[src/rtl/alu_pkg.sv]
// Shared constants and FSM state type for the ALU result checker.
// Flag vectors are {carry, zero, valid, slt}; fail_fields is {data, carry, zero, valid, slt}.
package alu_pkg;
    localparam int WIDTH_DEF  = 8;
    localparam int OPCODE_DEF = 3;

    localparam int FLAG_CARRY = 3;
    localparam int FLAG_ZERO  = 2;
    localparam int FLAG_VALID = 1;
    localparam int FLAG_SLT   = 0;

    localparam int FF_DATA  = 4;
    localparam int FF_CARRY = 3;
    localparam int FF_ZERO  = 2;
    localparam int FF_VALID = 1;
    localparam int FF_SLT   = 0;

    typedef enum logic [1:0] {
        ST_IDLE  = 2'd0,
        ST_RUN   = 2'd1,
        ST_DRAIN = 2'd2,
        ST_DONE  = 2'd3
    } state_t;
endpackage

[src/rtl/alu_cmp_stage.sv]
// Registered compare of one DUT/golden result pair; the verdict and the vector's
// index/opcode appear one cycle after the accept edge.
module alu_cmp_stage
    import alu_pkg::*;
#(
    parameter int WIDTH  = WIDTH_DEF,
    parameter int OPCODE = OPCODE_DEF
) (
    input  logic              clk,
    input  logic              rst_n,
    input  logic              accept,
    input  logic [15:0]       in_idx,
    input  logic [OPCODE-1:0] in_op,
    input  logic [WIDTH-1:0]  dut_data,
    input  logic [WIDTH-1:0]  gold_data,
    input  logic [3:0]        dut_flags,
    input  logic [3:0]        gold_flags,
    output logic              cmp_valid,
    output logic              cmp_mismatch,
    output logic [4:0]        cmp_fields,
    output logic [15:0]       cmp_idx,
    output logic [OPCODE-1:0] cmp_op
);
    logic              valid_q, valid_d;
    logic              mismatch_q, mismatch_d;
    logic [4:0]        fields_q, fields_d;
    logic [15:0]       idx_q, idx_d;
    logic [OPCODE-1:0] op_q, op_d;

    always_comb begin
        valid_d  = accept;
        fields_d = '0;
        fields_d[FF_DATA]  = (dut_data != gold_data);
        fields_d[FF_CARRY] = (dut_flags[FLAG_CARRY] != gold_flags[FLAG_CARRY]);
        fields_d[FF_ZERO]  = (dut_flags[FLAG_ZERO]  != gold_flags[FLAG_ZERO]);
        fields_d[FF_VALID] = (dut_flags[FLAG_VALID] != gold_flags[FLAG_VALID]);
        fields_d[FF_SLT]   = (dut_flags[FLAG_SLT]   != gold_flags[FLAG_SLT]);
        mismatch_d = |fields_d;
        idx_d = accept ? in_idx : idx_q;
        op_d  = accept ? in_op  : op_q;
    end

    always_ff @(posedge clk) begin
        if (!rst_n) begin
            valid_q    <= 1'b0;
            mismatch_q <= 1'b0;
            fields_q   <= '0;
            idx_q      <= '0;
            op_q       <= '0;
        end else begin
            valid_q    <= valid_d;
            mismatch_q <= mismatch_d;
            fields_q   <= fields_d;
            idx_q      <= idx_d;
            op_q       <= op_d;
        end
    end

    assign cmp_valid    = valid_q;
    assign cmp_mismatch = mismatch_q;
    assign cmp_fields   = fields_q;
    assign cmp_idx      = idx_q;
    assign cmp_op       = op_q;
endmodule

[config.mk]
export PLATFORM = ihp-sg13g2
export DESIGN_NAME = alu_cmp_stage
export DESIGN_NICKNAME = d
export VERILOG_FILES = /design/src/rtl/alu_pkg.sv /design/src/rtl/alu_cmp_stage.sv
export SDC_FILE = /design/constraint.sdc
export NUM_CORES = 1
export LEC_CHECK = 0
export ABC_CLOCK_PERIOD_IN_PS = 800
export BUFFER_PORTS_ARGS = -buffer_cell sg13g2_buf_2
export CORE_MARGIN = 25
export CORE_UTILIZATION = 40
export CTS_CLUSTER_SIZE = 6
export DETAILED_ROUTE_END_ITERATION = 16
export PLACE_DENSITY = 0.77
export SLEW_MARGIN = 15
export SYNTH_ARGS = -nofsm -noshare
export SYNTH_HDL_FRONTEND = slang
export SYNTH_SLANG_ARGS = --single-unit
[constraint.sdc]
create_clock -name clk -period 0.8 [get_ports clk]
set_input_delay 0.08 -clock clk [delete_from_list [all_inputs] [get_ports clk]]
set_output_delay 0.08 -clock clk [all_outputs]
set_load 0.01 [all_outputs]
==> flow_metrics.tcl, run 1 <==
set metrics [dict create \
    vias_per_cell 4.53 \
    fmax_mhz 1630 \
    cts.sinks 26 \
    metal3_length_um 2230 \
    core_area_um2 4870 \
    powerDensity_nw_per_um2 872 \
    hpwl_um 4690 \
    clk_latency_ns 0.19 \
    drv_cap 0 \
    top_level_ports 72 \
    wl_per_cell_um 24.2 \
    post-route-min-period_ns 0.615 \
    drt_pass1_iterations 4 \
    tapcell.inserted 0 \
    rows 18 \
    port_buffers 71 \
    via_count 1001 \
    drc 0 \
    path_class "in2reg" \
    area_growth_pct 45.7 \
    cts-buffers-inserted 5 \
    p_leak_nw 128 \
    drive_gt1_share_pct 35.7 \
    r2r_cells 2 \
    whs_endpoint "cmp_fields[1]" \
    antenna-diode-count 0 \
    setup.worst_path.start_class "primary input" \
    crit_path_max_fanout 2 \
    power_mw 2.66 \
    root_buffer "buf_4" \
    gp_congestion 0.570 \
    gr-total-overflow 0 \
    worstMarginPinSlew_ns 0.148 \
    yosysTopAreaCell "dfrbpq_1" \
    fillers 275 \
    cp_data_arrival_time_ns 0.69 \
    synthCells 114 \
    grt_max_degree 9 \
    placedCellCount 214 \
    layout.cells.non_filler 221 \
    yosysSeqAreaShare_pct 60.9 \
    drv_slew 0 \
    path_cells "buf_2 -> xor2_1 -> nor4_1 -> a21oi_1 -> or4_1" \
    grt_pass1_vias 1119 \
    cts_resized 0 \
    period_share_pct 76.9 \
    die_y_um 122 \
    synth_commonest_cells "dfrbpq_1 (26), a21oi_1 (20), nand2_1 (19), nand2b_1 (19), xor2_1 (10)" \
    critPathSlowestCell "or4_1" \
    cts-htree-levels 2 \
    status "finished, final reports clean" \
    setup_viol 0 \
    metal2Wirelength_um 3110 \
    hold_viol 0 \
    top_layer "Metal4" \
    cts_tree "built" \
    critPathCaptureType "flop" \
    wl_metal4_um 15 \
    antenna_found_initial 0 \
    synth.avg_cell_area_um2 18.3 \
    netlist_area_um2 2090 \
    required_ns 0.88 \
    grt_pass1_wl_um 7820 \
    grt_setup_unrepaired "no" \
    die_area_um2 15000 \
    ys_ff_latch 26 \
    hold_class "in2reg" \
    max-vdd-ir-drop_v 0.00693 \
    slowest_delay_ns 0.19 \
    hold_start "rst_n" \
    postRouteAntennaNets 0 \
    slew_headroom_pct 94.1 \
    synth_top_area_share_pct 60.9 \
    fanout_violations 0 \
    hold_buffers 0 \
    ys_types 14 \
    ys_top_cells_by_area "dfrbpq_1 (61%), a21oi_1 (8.7%), nand2b_1 (8.2%), xor2_1 (6.9%), nand2_1 (6.6%)" \
    die_x_um 122 \
    skew_ns 0 \
    wirelength_um 5350 \
    initial_core_util_pct 43.0 \
    regToRegEndpoint "cmp_idx[10]" \
    clk_pin_slew_ns 0.05 \
    post-cts-setup-buffers 0 \
    grtUsageTotal_pct 5.09 \
    drtIter0Drc 40 \
    synth_ff_type "dfrbpq_1" \
    reg2reg_slack_ns 0.34 \
    reg2reg_from "cmp_idx[10]" \
    fin_nets 267 \
    yosysWarnings 1 \
    cts_max_path_buffers 2 \
    holdPathStages 2 \
    yosysMostFrequentCell "dfrbpq_1" \
]
[metal layers]
| layer | vias up | global-route usage [%] |
|---|---|---|
| Metal5 | - | 0 |
| Metal4 | 0 | 0 |
| Metal3 | 6 | 7.76 |
| Metal2 | 420 | 13.3 |
| Metal1 | 575 | - |
[registers in the layout (all words and copies together) (netlist names)]
signal and flops:
cmp_valid 1, cmp_op 3, cmp_mismatch 1, cmp_idx 16, cmp_fields 5
[worst max path at each step]
stage | from | end | slack (ns) | cells after the start
2_1_floorplan | dut_data[0] | cmp_mismatch | 0.09 | 4
3_3_place_gp | dut_data[0] | cmp_mismatch | -0.004 | 5
3_5_place_dp | dut_data[5] | cmp_mismatch | -0.01 | 5
4_1_cts | dut_data[5] | cmp_mismatch | 0.20 | 5
5_1_grt | dut_data[0] | cmp_mismatch | 0.12 | 5
6_report | dut_data[0] | cmp_mismatch | 0.18 | 5
[layout make-up]
class                      instances  area (um^2)  share of cell area (%)
sequential                        26         1270                    41.8
inverter                           1         5.44                   0.179
clock inverter                     2         10.9                   0.357
clock buffer                       5         72.6                    2.38
timing repair buffer              81          737                    24.2
tie                               26          189                    6.19
multi-input combinational         80          758                    24.9
[power breakdown]
group          switching, mW  total [mW]  internal [mW]
registers             0.0180        1.85           1.83
logic                  0.138       0.300          0.162
clock network          0.271       0.510          0.239
total                  0.427        2.66           2.23
[placed cells by master (no fill, tap or decap)]
cell type	instances
buf_4	5
inv_1	3
nand2_1	19
and2_1	3
or4_1	1
tiehi	26
xnor2_1	2
nand2b_1	19
a21oi_1	20
xor2_1	10
buf_2	73
nor2_1	4
buf_8	1
nor4_1	2
dfrbpq_1	26
buf_1	7
[through the flow]
step	setup WS (ns)	util [%]	hold slack, ns	area, um^2	TNS, ns
after global placement	-0.00381	60.9	0.252	2960	-0.00381
after floorplan	0.0910	-	0.167	2270	0
after CTS	0.198	62.6	0.0458	3050	0
final	0.185	62.6	0.0501	3050	0
after global routing	0.118	62.6	0.0443	3050	0
after detailed placement	-0.0119	60.9	0.256	2960	-0.0119
[worst max-delay path: cells and delay by family]
kind | cells | cell delay, ns
xor gates and xnor gates | 1 | 0.10
and+or+nand+nor | 2 | 0.35
buffers and inverters | 1 | 0.06
AOI/OAI and AO/OA | 1 | 0.10
[cell families (layout without fill, tap and decap cells)]
| kind of cell | Yosys count | count (layout) | share of synthesized area (%) |
|---|---|---|---|
| flip-flops | 26 | 26 | 60.9 |
| buffers and inverters | 7 | 89 | 2.43 |
| XOR/XNOR | 12 | 12 | 8.33 |
| AND/OR/NAND/NOR | 48 | 48 | 19.3 |
| other | 1 | 26 | 0.347 |
| AO/OA/AOI/OAI | 20 | 20 | 8.68 |
(Power assumes the default switching activity.)
==> run 2: changes to the inputs <==
--- a/config.mk
+++ b/config.mk
@@ -8,10 +8,10 @@
 export ABC_CLOCK_PERIOD_IN_PS = 800
 export BUFFER_PORTS_ARGS = -buffer_cell sg13g2_buf_2
 export CORE_MARGIN = 25
-export CORE_UTILIZATION = 40
+export CORE_UTILIZATION = 45
 export CTS_CLUSTER_SIZE = 6
 export DETAILED_ROUTE_END_ITERATION = 16
-export PLACE_DENSITY = 0.77
+export PLACE_DENSITY = 0.82
 export SLEW_MARGIN = 15
 export SYNTH_ARGS = -nofsm -noshare
 export SYNTH_HDL_FRONTEND = slang
==> run 2 against run 1 <==
Sequential share of layout area rose by 0.66 points. First-iteration DRC count up 33%. Die area decreased by 6.6%. Final cell count unchanged. Sequential power hardly changed. Fmax increased by 2.6%. Global-route usage hardly changed. Worst setup slack improved by 0.016 ns. Non-clock buffer count unchanged. Final area decreased by 1.5%. Clock power down 23%. Combinational power fell by 3%. Largest cell class unchanged. Largest power group unchanged.
==> flow_metrics.tcl, run 2 (same netlist as run 1, synthesis figures left out) <==
set metrics [dict create \
    status "finished, final reports clean" \
    antenna_found_initial 0 \
    clk_pin_slew_ns 0.07 \
    placedCellCount 214 \
    r2r_cells 2 \
    grt_pass1_vias 1054 \
    power.clock.fraction_pct 15.7 \
    switchingPower_mw 0.412 \
    required_ns 0.89 \
    die_y_um 118 \
    cts-buffers-inserted 5 \
    holdPathStages 2 \
    layout.cells.non_filler 221 \
    cts_tree "built" \
    drive_gt1_share_pct 34.4 \
    hold_viol 0 \
    via_count 1013 \
    antenna-diode-count 0 \
    fin_nets 267 \
    grt_max_degree 9 \
    mostFrequentLayoutCells "buf_2 (76), dfrbpq_1 (26), tiehi (26)" \
    swShare_pct 16.4 \
    fmax_mhz 1670 \
    gr-total-overflow 0 \
    reg2reg_from "cmp_idx[1]" \
    p_int_mw 2.11 \
    drv_slew 0 \
    grtUsageTotal_pct 5.07 \
    cts_resized 0 \
    mostFrequentLayoutCell "buf_2" \
    die_x_um 118 \
    drt_pass1_iterations 4 \
    critPathCaptureType "flop" \
    setup_viol 0 \
    drtIter0Drc 53 \
    path_class "in2reg" \
    top_level_ports 72 \
    vias_per_cell 4.58 \
    post-route-min-period_ns 0.599 \
    max-vdd-ir-drop_v 0.00885 \
    clk_latency_ns 0.20 \
    tapcell.inserted 0 \
    initial_core_util_pct 48.1 \
    powerDensity_nw_per_um2 840 \
    wirelength_um 5120 \
    port_buffers 71 \
    reg2reg_slack_ns 0.33 \
    drc 0 \
    gp_congestion 0.575 \
    worstMarginPinSlew_ns 0.158 \
    largest_register_ffs 16 \
    p_seq_share_pct 72.8 \
    setup.worst_path.start_class "primary input" \
    post-cts-setup-buffers 0 \
    slew_headroom_pct 93.7 \
    hold_buffers 0 \
    hold-worst-slack_ns 0.0363 \
    postRouteAntennaNets 0 \
    hold_start "rst_n" \
    grt_setup_unrepaired "no" \
    grt_pass1_wl_um 7430 \
    regToRegEndpoint "cmp_idx[1]" \
    cts-htree-levels 2 \
    cts_max_path_buffers 2 \
    p_leak_nw 102 \
    root_buffer "buf_2" \
    cp_data_arrival_time_ns 0.69 \
    period_share_pct 74.9 \
    fin_ws_ns 0.201 \
    hold_class "in2reg" \
    core_area_um2 4350 \
    fanout_violations 0 \
    skew_ns 0 \
    die_area_um2 14000 \
    p_comb_share_pct 11.6 \
    hpwl_um 4500 \
    whs_endpoint "cmp_fields[3]" \
    rows 17 \
    pre_cts_ws_ns -0.0249 \
    drv_cap 0 \
    finalSetupTns_ns 0 \
    area_growth_pct 43.5 \
    crit_path_max_fanout 2 \
    wl_per_cell_um 23.2 \
    cts.sinks 26 \
]
[run 2: changes by cell type in the layout (fill, tap and decap cells not counted)]
cell / previous run / this run
buf_2: 73 / 76
buf_1: 7 / 10
buf_4: 5 / 0
buf_8: 1 / 0
[run 2: worst max-delay path: stages]
cell and delay [ns]:
buf_2 0.06, xor2_1 0.10, nor4_1 0.16, a21oi_1 0.10
or4_1 0.19
[run 2: cell type report]
cell class / count / area (um^2)
inverters: 1 / 5.44
clock inverters: 2 / 10.9
tie cells: 26 / 189
fillers: 211 / 1350
multi-input cells: 80 / 758
clock buffers: 5 / 45.4
flip-flops and latches: 26 / 1270
repair buffers: 81 / 717
[run 2: worst max-delay path by stage]
stage / startpoint / to / slack (ns) / cells past startpoint
2_1_floorplan: dut_data[0] / cmp_mismatch / 0.09 / 4
3_3_place_gp: dut_data[3] / cmp_mismatch / -0.009 / 5
3_5_place_dp: dut_data[0] / cmp_mismatch / -0.02 / 5
4_1_cts: dut_data[0] / cmp_mismatch / 0.20 / 5
5_1_grt: cmp_idx[13] / cmp_idx[13] / 0.16 / 1
6_report: dut_data[0] / cmp_mismatch / 0.20 / 5
[run 2: layer usage]
layer	GRT usage, %	vias up	wire length (um)
Metal5	0	-	0
Metal4	0	0	34
Metal3	7.91	8	2200
Metal2	13.0	431	2890
Metal1	-	574	-
[run 2: power by group through the flow]
| stage | Sequential, mW | Clock (mW) | Combinational [mW] |
|---|---|---|---|
| 2_1_floorplan | 1.88 | 0 | 0.115 |
| 3_3_place_gp | 1.87 | 0 | 0.285 |
| 3_5_place_dp | 1.87 | 0 | 0.294 |
| 4_1_cts | 1.83 | 0.404 | 0.295 |
| 5_1_grt | 1.83 | 0.451 | 0.325 |
| 6_report | 1.83 | 0.394 | 0.291 |
[run 2: per-stage QoR]
step	util [%]	area [um^2]	power [mW]
finish	69.0	3000	2.52
global route	69.0	3000	2.61
CTS	69.0	3000	2.53
detailed placement	67.7	2940	2.16
global placement	67.7	2940	2.15
floorplan	-	2270	2.00
